--- config.mk ---
export PLATFORM = ihp-sg13g2
export DESIGN_NAME = pmp_fault_ctrl
export DESIGN_NICKNAME = d
export VERILOG_FILES = /design/src/rtl/pmp_fault_ctrl.sv
export SDC_FILE = /design/constraint.sdc
export NUM_CORES = 1
export LEC_CHECK = 0
export BUFFER_PORTS_ARGS = -buffer_cell sg13g2_buf_2
export CAP_MARGIN = 10
export CORE_MARGIN = 17
export CORE_UTILIZATION = 29
export DETAILED_ROUTE_END_ITERATION = 16
export SLEW_MARGIN = 20
export SYNTH_ARGS = -nofsm -noshare
export SYNTH_HDL_FRONTEND = slang
export SYNTH_SLANG_ARGS = --single-unit
export TNS_END_PERCENT = 30
--- constraint.sdc ---
create_clock -name clk -period 2.5 [get_ports clk]
set_clock_uncertainty 0.05 [all_clocks]
set_input_delay 0.25 -clock clk [delete_from_list [all_inputs] [get_ports clk]]
set_output_delay 0.25 -clock clk [all_outputs]
set_load 0.01 [all_outputs]
--- src/rtl/pmp_fault_ctrl.sv ---
// Purpose : turns per-channel PMP pass/fail results into registered allow/fault
//           responses and a held trap request, with saturating fault/drop counters.
// Latency : responses and trap capture one cycle after the check; no backpressure,
//           accesses are blocked (no responses) from capture until a flush.
//
// Ports:
//   clk, rst                  clock, asynchronous active-high reset
//   v_req_vld/addr/mode       per-channel access presented to the PMP checker
//   v_pass                    per-channel PMP result (same cycle)
//   flush                     pipeline flush, kills checks and releases block
//   trap_ack                  trap unit accepted the pending trap request
//   v_acc_ok/v_acc_fault      registered per-channel responses
//   trap_req/cause/tval/chan  held trap request for the trap unit
//   fault_cnt/drop_cnt        saturating statistics counters
module pmp_fault_ctrl #(
    parameter int REQ_CHANNEL_NUM = 3,
    parameter int ADDR_WIDTH      = 32,
    parameter int CNT_WIDTH       = 16
) (
    input  logic                                        clk,
    input  logic                                        rst,
    input  logic [REQ_CHANNEL_NUM-1:0]                  v_req_vld,
    input  logic [REQ_CHANNEL_NUM-1:0][ADDR_WIDTH-1:0]  v_req_addr,
    input  logic [REQ_CHANNEL_NUM-1:0][1:0]             v_req_mode,
    input  logic [REQ_CHANNEL_NUM-1:0]                  v_pass,
    input  logic                                        flush,
    input  logic                                        trap_ack,
    output logic [REQ_CHANNEL_NUM-1:0]                  v_acc_ok,
    output logic [REQ_CHANNEL_NUM-1:0]                  v_acc_fault,
    output logic                                        trap_req,
    output logic [3:0]                                  trap_cause,
    output logic [ADDR_WIDTH-1:0]                       trap_tval,
    output logic [$clog2(REQ_CHANNEL_NUM)-1:0]          trap_chan,
    output logic [CNT_WIDTH-1:0]                        fault_cnt,
    output logic [CNT_WIDTH-1:0]                        drop_cnt
);

    localparam int CW = $clog2(REQ_CHANNEL_NUM);
    localparam int PW = $clog2(REQ_CHANNEL_NUM + 1);

    typedef enum logic [1:0] {
        ST_IDLE  = 2'd0,
        ST_TRAP  = 2'd1,
        ST_BLOCK = 2'd2
    } state_t;

    state_t state, state_nxt;

    logic [REQ_CHANNEL_NUM-1:0] active;
    logic [REQ_CHANNEL_NUM-1:0] fail;
    logic [CW-1:0]              sel_idx;
    logic [1:0]                 sel_mode;
    logic [ADDR_WIDTH-1:0]      sel_addr;
    logic [PW-1:0]              fail_pop;
    logic                       resp_en;
    logic                       capture;
    logic [PW-1:0]              drop_add;
    logic [CNT_WIDTH:0]         fault_sum;
    logic [CNT_WIDTH:0]         drop_sum;
    logic [3:0]                 sel_cause;

    // Mode 00 is "no access" even when the valid bit is set.
    always_comb begin
        for (int i = 0; i < REQ_CHANNEL_NUM; i++) begin
            active[i] = v_req_vld[i] & (v_req_mode[i] != 2'b00);
        end
        fail = active & ~v_pass;
    end

    // Walk from the highest index down so the lowest failing channel wins.
    always_comb begin
        sel_idx  = '0;
        sel_mode = 2'b00;
        sel_addr = '0;
        fail_pop = '0;
        for (int i = REQ_CHANNEL_NUM - 1; i >= 0; i--) begin
            if (fail[i]) begin
                sel_idx  = CW'(i);
                sel_mode = v_req_mode[i];
                sel_addr = v_req_addr[i];
            end
        end
        for (int i = 0; i < REQ_CHANNEL_NUM; i++) begin
            fail_pop = fail_pop + PW'(fail[i]);
        end
    end

    always_comb begin
        case (sel_mode)
            2'b11:   sel_cause = 4'd1;
            2'b01:   sel_cause = 4'd5;
            2'b10:   sel_cause = 4'd7;
            default: sel_cause = 4'd0;
        endcase
    end

    assign resp_en = (state == ST_IDLE) & ~flush;
    assign capture = resp_en & (|fail);

    // Faults that are not captured: the losers of the capture cycle, and every
    // fault that arrives while blocked (unless a flush is killing them).
    always_comb begin
        drop_add = '0;
        if (capture) begin
            drop_add = fail_pop - PW'(1);
        end else if ((state != ST_IDLE) && !flush) begin
            drop_add = fail_pop;
        end
    end

    assign fault_sum = {1'b0, fault_cnt} + {{CNT_WIDTH{1'b0}}, 1'b1};
    assign drop_sum  = {1'b0, drop_cnt} + {{(CNT_WIDTH + 1 - PW){1'b0}}, drop_add};

    always_ff @(posedge clk or posedge rst) begin
        if (rst) begin
            state <= ST_IDLE;
        end else begin
            state <= state_nxt;
        end
    end

    always_comb begin
        state_nxt = state;
        case (state)
            ST_IDLE: begin
                if (capture) begin
                    state_nxt = ST_TRAP;
                end
            end
            ST_TRAP: begin
                // Flush wins over ack: an acked trap released by a flush
                // needs no block.
                if (flush) begin
                    state_nxt = ST_IDLE;
                end else if (trap_ack) begin
                    state_nxt = ST_BLOCK;
                end
            end
            ST_BLOCK: begin
                if (flush) begin
                    state_nxt = ST_IDLE;
                end
            end
            default: state_nxt = ST_IDLE;
        endcase
    end

    // Decoded straight from the state register so reset clears it at once.
    assign trap_req = (state == ST_TRAP);

    always_ff @(posedge clk or posedge rst) begin
        if (rst) begin
            v_acc_ok    <= '0;
            v_acc_fault <= '0;
            trap_cause  <= '0;
            trap_tval   <= '0;
            trap_chan   <= '0;
            fault_cnt   <= '0;
            drop_cnt    <= '0;
        end else begin
            if (resp_en) begin
                v_acc_ok    <= active & v_pass;
                v_acc_fault <= fail;
            end else begin
                v_acc_ok    <= '0;
                v_acc_fault <= '0;
            end
            if (capture) begin
                trap_cause <= sel_cause;
                trap_tval  <= sel_addr;
                trap_chan  <= sel_idx;
                fault_cnt  <= fault_sum[CNT_WIDTH] ? {CNT_WIDTH{1'b1}} : fault_sum[CNT_WIDTH-1:0];
            end
            if (drop_add != '0) begin
                drop_cnt <= drop_sum[CNT_WIDTH] ? {CNT_WIDTH{1'b1}} : drop_sum[CNT_WIDTH-1:0];
            end
        end
    end

endmodule

### After elaboration in Yosys (flattened, before gate mapping)

Index checks and enable logic that the tools add are counted.

| word-level totals | value |
|---|---|
| bits in registers | 78 |
| output and inout port bits | 77 |
| input port bits | 112 |

| cells by class | value |
|---|---|
| equal/unequal tests | 8 |
| muxes and demuxes | 21 |
| reduce and logical (&&, ||, !) cells | 10 |
| add/subtract/negate cells | 5 |
| bitwise logic cells | 9 |

Operator list:

| operator | count |
|---|---|
| 32-bit 2-to-1 mux | 3 |
| 16-bit 2-to-1 mux | 2 |
| 2-bit 2-to-1 mux | 12 |
| 16-bit by 1-bit adder with 17-bit output, second input constant | 1 |
| 16-bit by 2-bit adder with 17-bit output | 1 |
| 2-bit nonzero test | 5 |
| 3-bit case mux with 3 select lines | 1 |
| 3-bit AND | 2 |
| 2-bit == test, second input constant | 3 |
| 3-bit 2-to-1 mux | 2 |
| 2-bit case mux with 3 select lines | 1 |
| 1-bit AND | 5 |
| 2-bit by 1-bit == test with 1-bit output, second input constant | 2 |
| 2-bit != test, second input constant | 2 |
| 3-bit != test, second input constant | 1 |
| 3-bit NOT | 1 |
| 3-bit AND reduction | 1 |
| 3-bit OR reduction | 1 |
| 1-bit by 1-bit adder with 2-bit output | 1 |
| 2-bit by 1-bit adder with 2-bit output | 1 |
| 2-bit zero test | 1 |
| 2-bit by 1-bit subtractor with 2-bit output, second input constant | 1 |
| 1-bit logical AND | 1 |
| 1-bit zero test | 1 |
| 1-bit NOT | 1 |

### Longest topological paths before layout

Gate-level depths: netlist of run 1.

| logic depth | value |
|---|---|
| depth after elaboration | 9 |
| gate-level depth with buffers | 11 |

### Least setup slack after synthesis of run 1

Ideal clock, no wire load.

| timing | value |
|---|---|
| path kind | input-to-reg |
| start point | input v_req_mode[4] (netlist bit) |
| end point | register drop_cnt[14] |
| stages on the path | 8 |
| arrival time | 1.469 ns |
| path slack | 0.858 ns |
| cells stage by stage | or2_1 -> buf_2 -> a22oi_1 -> mux2_1 -> a221oi_1 -> a21oi_1 -> nor4_1 -> mux2_1 |

| on the way | value |
|---|---|
| cells in the longest elaborated chain, start to end | 8 |
| elaborated cells between the ends (all ways) | 12 |

RTL lines:

| what | RTL line | text |
|---|---|---|
| start, declared | 24 | `input logic [REQ_CHANNEL_NUM-1:0][1:0] v_req_mode,` |
| 2-bit nonzero test (*) | 65 | `active[i] = v_req_vld[i] & (v_req_mode[i] != 2'b00);` |
| 1-bit AND (*) | 65 |  |
| 3-bit AND (*) | 67 | `fail = active & ~v_pass;` |
| 2-bit by 1-bit adder with 2-bit output / 3-bit OR reduction (equally long branches) | 84, 98 |  |
| 2-bit by 1-bit subtractor with 2-bit output (tied with other cells) | 105 | `drop_add = fail_pop - PW'(1);` |
| 2-bit 2-to-1 mux (*) | 104 | `if (capture) begin` |
| 16-bit by 2-bit adder with 17-bit output | 112 | `assign drop_sum = {1'b0, drop_cnt} + {{(CNT_WIDTH + 1 - PW){1'b0}}, drop_add};` |
| 16-bit 2-to-1 mux | 175 | `drop_cnt <= drop_sum[CNT_WIDTH] ? {CNT_WIDTH{1'b1}} : drop_sum[CNT_WIDTH-1:0];` |
| end signal, assigned | 175 |  |
| end, declared | 35 | `output logic [CNT_WIDTH-1:0] drop_cnt` |

Mark *: on every way between the ends. The rest lies on a longest branch, timed or not.
A chain may end at the register's enable or synchronous reset.

### Worst setup path in the final report of run 1

| timing | value |
|---|---|
| start point | register state[0] |
| end point | register fault_cnt[3] |

| on the way | value |
|---|---|
| cells in the longest elaborated chain, start to end | 3 |

RTL lines:

| what | RTL line | text |
|---|---|---|
| start, declared | 47 | `state_t state, state_nxt;` |
| start signal, assigned | 118 | `state <= state_nxt;` |
| 2-bit zero test | 97 | `assign resp_en = (state == ST_IDLE) & ~flush;` |
| 1-bit AND | 97 |  |
| 1-bit AND | 98 | `assign capture = resp_en & (\|fail);` |
| end signal, assigned | 172 | `fault_cnt <= fault_sum[CNT_WIDTH] ? {CNT_WIDTH{1'b1}} : fault_sum[CNT_WIDTH-1:0];` |
| end, declared | 34 | `output logic [CNT_WIDTH-1:0] fault_cnt,` |

Every way passes these cells.

==> results of run 1 <==
==> cells in the final DEF (no fill, tap or decap), types with 14 or more instances in the layout <==
master | netlist | routed
a22oi_1 | 38 | 38
buf_16 | 0 | 16
buf_2 | 4 | 193
a21oi_1 | 44 | 44
xnor2_1 | 14 | 14
nor2_1 | 58 | 58
o21ai_1 | 56 | 56
nand2_1 | 57 | 57
inv_1 | 14 | 17
dfrbpq_1 | 77 | 77
buf_1 | 34 | 45
==> registers in the layout (all words and copies together) (netlist names) <==
signal / count
trap_tval: 32
drop_cnt: 16
fault_cnt: 16
trap_cause: 3
v_acc_fault: 3
v_acc_ok: 3
state: 2
trap_chan: 2
==> worst paths after layout <==
check / from / endpoint / slack (ps)
worst max-delay path: state[0] / fault_cnt[3] / 610
worst min-delay path: flush / state[1] / 50
worst max register to register: state[0] / fault_cnt[3] / 610
worst min register to register: trap_tval[19] / trap_tval[19] / 230
max in group asynchronous: rst / fault_cnt[4] / 1570
min in group asynchronous: rst / v_acc_fault[1] / 240
==> layer usage <==
layer	wire, um	share of wire, %
Metal4	409	2.1
Metal2	10600	55
Metal5	0	0
Metal3	8140	43
==> report_power, final <==
part / switching (mW) / internal [mW]
logic: 0.424 / 0.365
registers: 0.108 / 2.01
clock network: 0.404 / 0.960
==> layout make-up <==
class	count	area [um^2]
flip-flops and latches	77	3770
tie cells	1	7.26
multi-input cells	374	3630
clock buffers	17	749
inverters	14	76.2
repair buffers	241	2150
fillers	1668	15600
clock inverters	3	16.3
==> kinds of logic (layout without fill, tap and decap cells) <==
logic type	count (synthesis)	count (layout)	synth area share, %
and+or+nand+nor	194	194	21.5
buffers and inverters	55	275	5.16
AOI/OAI and AO/OA	155	155	19.8
muxes	11	11	2.56
DFF	77	77	48.3
other	1	1	0.0930
xor gates and xnor gates	14	14	2.60
==> per-stage QoR <==
stage               cell area [um^2]  setup slack (ps)  power (mW)
CTS                            10400               573        4.33
finish                         10400               605        4.28
global placement                9630               513        2.93
floorplan                       7810               654        2.54
global route                   10400               403        4.48
detailed placement              9630               404        2.94
==> impl_metrics.json, run 1 <==
{
  "outcome": "complete, but fails checks",
  "violations": "fanout limit",
  "path_cells": "nor2_1 -> nand2_1 -> a221oi_1 -> o21ai_1 -> nor4_2 -> nand2b_2 -> buf_1 -> o21ai_1",
  "power.leakage_nw": 1030,
  "maxSlewHeadroom_pct": 80.6,
  "syn_to_final_growth_pct": 33.1,
  "slew_violations": 0,
  "cp.depth": 8,
  "netlist.top_cell.by_area": "dfrbpq_1",
  "yosysMostFrequentCell": "dfrbpq_1",
  "cts_buffer_depth": 2,
  "clock-sinks": 77,
  "cts_tree": "built",
  "final_cells": 727,
  "diodes": 0,
  "grt_pass1_wl_um": 28600,
  "overflow": 0,
  "via_per_inst": 5.75,
  "cp-end-kind": "flop",
  "synth_area_um2": 7810,
  "hold_slack_ps": 46.4,
  "final-hold-violation-count": 0,
  "period_share_pct": 75.8,
  "top_usage_layer": "Metal2",
  "die-area_um2": 39200,
  "grt_use_metal2_pct": 16.6,
  "critical-path-slowest-cell": "a221oi_1",
  "rsz0062_at_grt": "false",
  "finalSetupViolCount": 0,
  "synth_cells": 507,
  "drtIter0Drc": 169,
  "post-route-util_pct": 40.0,
  "slowest_delay_ps": 290,
  "grtUsagemetal4_pct": 0,
  "cp_max_fo": 8,
  "antenna_found_initial": 0,
  "grt_pass1_vias": 4269,
  "grt_usage_pct": 6.50,
  "rows": 42,
  "nets": 838,
  "root_buffer": "buf_8",
  "ant_nets": 0,
  "crit_buf_inv": 1,
  "synth_top_area_share_pct": 48.3,
  "clk_pin_slew_ps": 30,
  "holdPathStages": 2,
  "tapCellCount": 0,
  "start_kind": "flop",
  "ys_top_cells_by_area": "dfrbpq_1 48%, o21ai_1 6.5%, nor2_1 5.4%",
  "cap_violations": 0,
  "hp-class": "primary input to flop",
  "drc": 0,
  "place_congestion": 0.540,
  "htreeDepth": 4,
  "drv_fanout": 1,
  "worstMarginPinSlew_ps": 487,
  "drive_above_1_share_pct": 30.3,
  "insertion_delay_ps": 300,
  "drtPass1Iterations": 4,
  "cp_common_cell": "o21ai_1",
  "placed_cells": 707,
  "finalSetupTns_ps": 0,
  "worstPathArrival_ps": 2010,
  "reg2reg_depth": 8,
  "wire_per_inst_um": 26.3,
  "routed-via-count": 4178,
  "yosys_warnings": 1,
  "initial_core_util_pct": 30.0,
  "critical_path.top_delay_family": "simple AND/OR/NAND/NOR gates",
  "cts_buffers": 17,
  "synthTopCellsByCount": "77 x dfrbpq_1, 58 x nor2_1, 57 x nand2_1, 56 x o21ai_1, 44 x a21oi_1",
  "syn_nets": 619,
  "grt_max_degree": 17,
  "core_um2": 26000,
  "path_class": "flop to flop",
  "yosys.cell_types.count": 31,
  "synth_top_flop_cell": "dfrbpq_1",
  "yosysSeqAreaShare_pct": 48.3,
  "ctsResizeCount": 0,
  "cts_setup_buffers": 0,
  "fp.dieW_um": 198,
  "numPortBuffers": 187,
  "routed_wl_um": 19100,
  "hpwl_um": 15900,
  "metal3_usage_pct": 10.1,
  "p_per_area_nw_per_um2": 411,
  "min_period_ps": 1890,
  "die_h_um": 198,
  "ir_worst_vdd_v": 0.00629,
  "avgSynthCellArea_um2": 15.4,
  "fmax_ghz": 0.528,
  "ios": 189,
  "hold_buffers": 0,
  "synth-seq-cells": 77,
  "required_ps": 2620
}
(Power assumes the default switching activity.)
==> run 2: changes to the inputs <==
==> constraint.sdc (replaced) <==
create_clock -name clk -period 1.6 [get_ports clk]
set_clock_uncertainty 0.05 [all_clocks]
set_input_delay 0.16 -clock clk [delete_from_list [all_inputs] [get_ports clk]]
set_output_delay 0.16 -clock clk [all_outputs]
set_load 0.01 [all_outputs]
==> run 2 against run 1 <==
Effect of this change: the run still ends with fanout limit unresolved; register-to-register slack got worse by 450 ps; worst hold slack worse by 25 ps; non-clock buffer count rose by 47; first-iteration DRC count shrank 18%; sequential cell count stayed put; final area rose by 5.0%; die area did not move.
==> impl_metrics.json, run 2 (synthesis gave the netlist of run 1 again) <==
{
  "path_class": "primary input to flop",
  "insertion_delay_ps": 290,
  "r2r_setup_slack_ps": 160,
  "p_sw_share_pct": 22.0,
  "routed-via-count": 4398,
  "holdPathEnd": "trap_tval[0]",
  "finalSetupViolCount": 0,
  "initial_core_util_pct": 30.0,
  "worstMarginPinSlew_ps": 235,
  "power_frac_seq_pct": 48.7,
  "slew_violations": 0,
  "cts_tree": "built",
  "worstPathArrival_ps": 1600,
  "reg2reg_depth": 7,
  "place_congestion": 0.541,
  "post-route-util_pct": 42.0,
  "largest_register_ffs": 32,
  "rsz0062_at_grt": "false",
  "overflow": 0,
  "holdPathStages": 3,
  "ios": 189,
  "min_period_ps": 1480,
  "routed.top_layer": "Metal4",
  "wl_metal4_um": 310,
  "die-area_um2": 39200,
  "nets": 885,
  "reg_top3": "trap_tval x32, drop_cnt x16, fault_cnt x16",
  "via_per_inst": 5.68,
  "cp-end-kind": "flop",
  "cts_buffers": 17,
  "routed-wl-metal3_um": 8700,
  "drive_above_1_share_pct": 32.2,
  "root_buffer": "buf_8",
  "start_kind": "primary input",
  "regMostFlops": "trap_tval",
  "cts_buffer_depth": 2,
  "cp_max_fo": 7,
  "hold_slack_ps": 21.3,
  "required_ps": 1730,
  "fp.dieW_um": 198,
  "final_cell_mix": "208 x buf_2, 77 x dfrbpq_1, 68 x buf_1",
  "combinationalPowerShare_pct": 19.9,
  "tapCellCount": 0,
  "period_share_pct": 92.3,
  "antenna_found_initial": 0,
  "ir_worst_vdd_v": 0.00993,
  "ant_nets": 0,
  "numPortBuffers": 187,
  "final-hold-violation-count": 0,
  "clkPwrFrac_pct": 31.5,
  "die_h_um": 198,
  "clk_pin_slew_ps": 30,
  "wirelength_metal2_um": 10900,
  "grt_pass1_vias": 4506,
  "wire_per_inst_um": 25.7,
  "hpwl_um": 16500,
  "hold_start": "v_req_addr[0]",
  "final_common_cell": "buf_2",
  "fmax_ghz": 0.677,
  "syn_to_final_growth_pct": 39.8,
  "drc": 0,
  "grt_usage_pct": 6.65,
  "p_sw_mw": 1.49,
  "diodes": 0,
  "hp-class": "primary input to flop",
  "grt_pass1_wl_um": 29800,
  "drv_fanout": 1,
  "grt_max_degree": 17,
  "power.leakage_nw": 1000,
  "reg2reg_to": "drop_cnt[12]",
  "htreeDepth": 4,
  "p_per_area_nw_per_um2": 621,
  "clock-sinks": 77,
  "finalPower_mw": 6.77,
  "maxSlewHeadroom_pct": 90.6,
  "reg2reg_from": "drop_cnt[0]",
  "finalSetupTns_ps": 0,
  "cap_violations": 0,
  "routed_wl_um": 19900,
  "intPower_mw": 5.28,
  "violations": "fanout limit",
  "drtPass1Iterations": 4,
  "core_um2": 26000,
  "drtIter0Drc": 139,
  "rows": 42,
  "outcome": "complete, but fails checks"
}
[run 2: worst max path at each step]
stage / cells after the start / slack, ps / start / to
3_5_place_dp: 11 / -40 / v_req_mode[0] / trap_tval[29]
5_1_grt: 10 / 0.5 / flush / fault_cnt[13]
4_1_cts: 11 / 6 / v_pass[1] / drop_cnt[6]
6_report: 11 / 120 / flush / fault_cnt[6]
3_3_place_gp: 11 / -20 / v_req_mode[0] / trap_tval[29]
2_1_floorplan: 8 / 30 / drop_cnt[1] / drop_cnt[14]
[run 2: routing by layer]
metal / vias up / global-route usage (%)
Metal5: - / 0
Metal1: 2369 / -
Metal2: 1982 / 16.1
Metal4: 0 / 0.101
Metal3: 47 / 10.9
[run 2: worst max-delay path, stage by stage]
cell and delay [ps]:
dlygate4sd3_1 360, buf_2 100, inv_1 70, nand2_1 110
a221oi_1 140, o21ai_1 150, buf_2 150, buf_1 80
nor3_1 110, xnor2_1 110, nand2_1 60
[run 2: layout make-up]
| type | count | area, um^2 |
|---|---|---|
| Multi-Input combinational cell | 374 | 3680 |
| Clock inverter | 3 | 16.3 |
| Tie cell | 1 | 7.26 |
| Timing Repair Buffer | 288 | 2620 |
| Clock buffer | 17 | 749 |
| Fill cell | 1667 | 15100 |
| Sequential cell | 77 | 3770 |
| Inverter | 14 | 78.0 |
[run 2: metrics by stage]
stage | area (um^2) | setup slack [ps] | instances
final | 10900 | 123 | 774
after global routing | 10900 | 0.499 | 774
after CTS | 10800 | 5.82 | 772
after detailed placement | 9960 | -36.1 | 747
after global placement | 9960 | -17.4 | 747
after floorplan | 7810 | 33.2 | 507
[run 2: power groups by stage]
stage	combinational (mW)	sequential, mW	clock [mW]
floorplan	0.584	3.38	0
global placement	1.31	3.32	0
detailed placement	1.32	3.32	0
CTS	1.33	3.30	2.17
global route	1.50	3.34	2.25
finish	1.34	3.30	2.13
[run 2: what timing repair did]
action	in CTS	in global routing
endpoints found under the setup margin	0	48
gates resized for setup	0	19
hold buffers	5	0
setup buffers	0	3
hold endpoints to repair	3	0
==> run 3: changes to the inputs <==
--- a/config.mk
+++ b/config.mk
@@ -10,6 +10,7 @@
 export CORE_MARGIN = 17
 export CORE_UTILIZATION = 29
 export DETAILED_ROUTE_END_ITERATION = 16
+export PLACE_DENSITY = 0.62
 export SLEW_MARGIN = 20
 export SYNTH_ARGS = -nofsm -noshare
 export SYNTH_HDL_FRONTEND = slang
==> run 3 against run 2 <==
Effect of this change: sequential cell count unchanged; via count down 2.0%; global-route usage up 0.23 points; utilization down 0.32 points; highest routed layer unchanged; worst hold slack worse by 1.2 ps; sequential share of layout area up 0.27 points; the flow still finishes with violations (fanout limit); critical path type is now flop to flop; die area unchanged; routed wire length up 1.2%.
==> impl_metrics.json, run 3 (synthesis gave the netlist of run 1 again) <==
{
  "outcome": "complete, but fails checks",
  "violations": "fanout limit",
  "ant_nets": 0,
  "min_period_ps": 1470,
  "drv_fanout": 1,
  "drtIter0Drc": 158,
  "hold_start": "v_pass[2]",
  "overflow": 0,
  "cp_common_cell": "mux2_1",
  "finalSetupViolCount": 0,
  "tapCellCount": 0,
  "reg2reg_to": "drop_cnt[14]",
  "drive_above_1_share_pct": 29.8,
  "final_common_cell": "buf_2",
  "fill_cells": 1652,
  "clock-sinks": 77,
  "nets": 883,
  "cts_tree": "built",
  "place_congestion": 0.537,
  "core_um2": 26000,
  "cp-end-kind": "flop",
  "ir_worst_vdd_v": 0.00671,
  "final_cell_area_um2": 10800,
  "fmax_ghz": 0.681,
  "finalSetupTns_ps": 0,
  "power.leakage_nw": 1010,
  "cp_max_fo": 4,
  "maxSlewHeadroom_pct": 89.0,
  "grt_usage_pct": 6.88,
  "holdPathStages": 3,
  "clk_pin_slew_ps": 30,
  "final_cells": 772,
  "cap_violations": 0,
  "cts_buffer_depth": 2,
  "reg_top3": "trap_tval x32, drop_cnt x16, fault_cnt x16",
  "routed-wl-metal3_um": 8290,
  "rows": 42,
  "largest_register_ffs": 32,
  "ios": 189,
  "hp-class": "primary input to flop",
  "path_class": "flop to flop",
  "grt_pass1_vias": 4433,
  "start_kind": "flop",
  "reg2reg_from": "drop_cnt[1]",
  "path_cells": "and2_2 -> nand3_1 -> mux2_1 -> a221oi_1 -> a21oi_1 -> nor4_1 -> mux2_1",
  "insertion_delay_ps": 290,
  "syn_to_final_growth_pct": 38.7,
  "startpoint": "drop_cnt[1]",
  "final-hold-violation-count": 0,
  "hpwl_um": 17000,
  "placed_cells": 745,
  "worstMarginPinSlew_ps": 276,
  "grt_max_degree": 17,
  "numPortBuffers": 187,
  "routed-via-count": 4311,
  "routed_wl_um": 20100,
  "critical-path-slowest-cell": "nor4_1",
  "regMostFlops": "trap_tval",
  "fp.dieW_um": 198,
  "drc": 0,
  "root_buffer": "buf_8",
  "wirelength_metal2_um": 11400,
  "wire_per_inst_um": 26.1,
  "slowest_delay_ps": 270,
  "post-route-util_pct": 41.7,
  "reg2reg_depth": 7,
  "die-area_um2": 39200,
  "r2r_setup_slack_ps": 130,
  "rsz0062_at_grt": "false",
  "initial_core_util_pct": 30.0,
  "antenna_found_initial": 0,
  "slew_violations": 0,
  "required_ps": 1730,
  "p_per_area_nw_per_um2": 622,
  "final_cell_mix": "195 x buf_2, 77 x dfrbpq_1, 77 x buf_1",
  "drtPass1Iterations": 4,
  "diodes": 0,
  "grt_pass1_wl_um": 30300,
  "wl_metal4_um": 402,
  "via_per_inst": 5.58,
  "cts_buffers": 17,
  "place_area_um2": 9950,
  "period_share_pct": 91.7,
  "die_h_um": 198,
  "worstPathArrival_ps": 1600,
  "hold_slack_ps": 20.1,
  "htreeDepth": 4,
  "holdPathEnd": "v_acc_ok[2]"
}
run 3: final cells by class:
| type | instances | area, um^2 | share of cell area (%) |
|---|---|---|---|
| multi-input combinational | 374 | 3630 | 33.5 |
| timing repair buffer | 286 | 2580 | 23.8 |
| clock inverter | 3 | 16.3 | 0.151 |
| inverter | 14 | 78.0 | 0.720 |
| tie | 1 | 7.26 | 0.0670 |
| clock buffer | 17 | 749 | 6.92 |
| sequential | 77 | 3770 | 34.8 |
run 3: report_power, final:
| group | total (mW) | switching, mW | internal (mW) |
|---|---|---|---|
| Sequential | 3.31 | 0.164 | 3.15 |
| Clock | 2.12 | 0.624 | 1.50 |
| Combinational | 1.30 | 0.682 | 0.616 |
| Total | 6.73 | 1.47 | 5.26 |
run 3: per-stage QoR:
step | power, mW | setup WS, ps
after floorplan | 3.96 | 33.2
after global placement | 4.64 | 20.8
after detailed placement | 4.65 | -32.0
after CTS | 6.81 | 79.5
after global routing | 7.06 | 6.87
final | 6.73 | 132
run 3: worst max path at each step:
stage,endpoint,slack [ps],depth (start not counted)
4_1_cts,fault_cnt[13],80,8
3_5_place_dp,drop_cnt[1],-30,12
6_report,drop_cnt[14],130,7
5_1_grt,drop_cnt[14],7,7
2_1_floorplan,drop_cnt[14],30,8
3_3_place_gp,drop_cnt[9],20,12
run 3: repair_timing:
item                                    4_1_cts  5_1_grt
setup buffers                                 0        1
endpoints found under the hold margin         4        0
hold buffers                                  6        0
resized for setup                             0        3
endpoints found under the setup margin        0       26
run 3: critical path: cells and delay by family (launching register included):
| kind | cells | cell delay, ps |
|---|---|---|
| AOI/OAI and AO/OA | 2 | 250 |
| and+or+nand+nor | 3 | 500 |
| DFF | 1 | 200 |
| muxes | 2 | 350 |
run 3: metal layers:
metal | track usage, % | vias to the layer above | share of wire (%)
Metal4 | 0.0113 | 0 | 2.0
Metal1 | - | 2366 | -
Metal5 | 0 | - | 0
Metal2 | 17.6 | 1881 | 57
Metal3 | 10.6 | 64 | 41
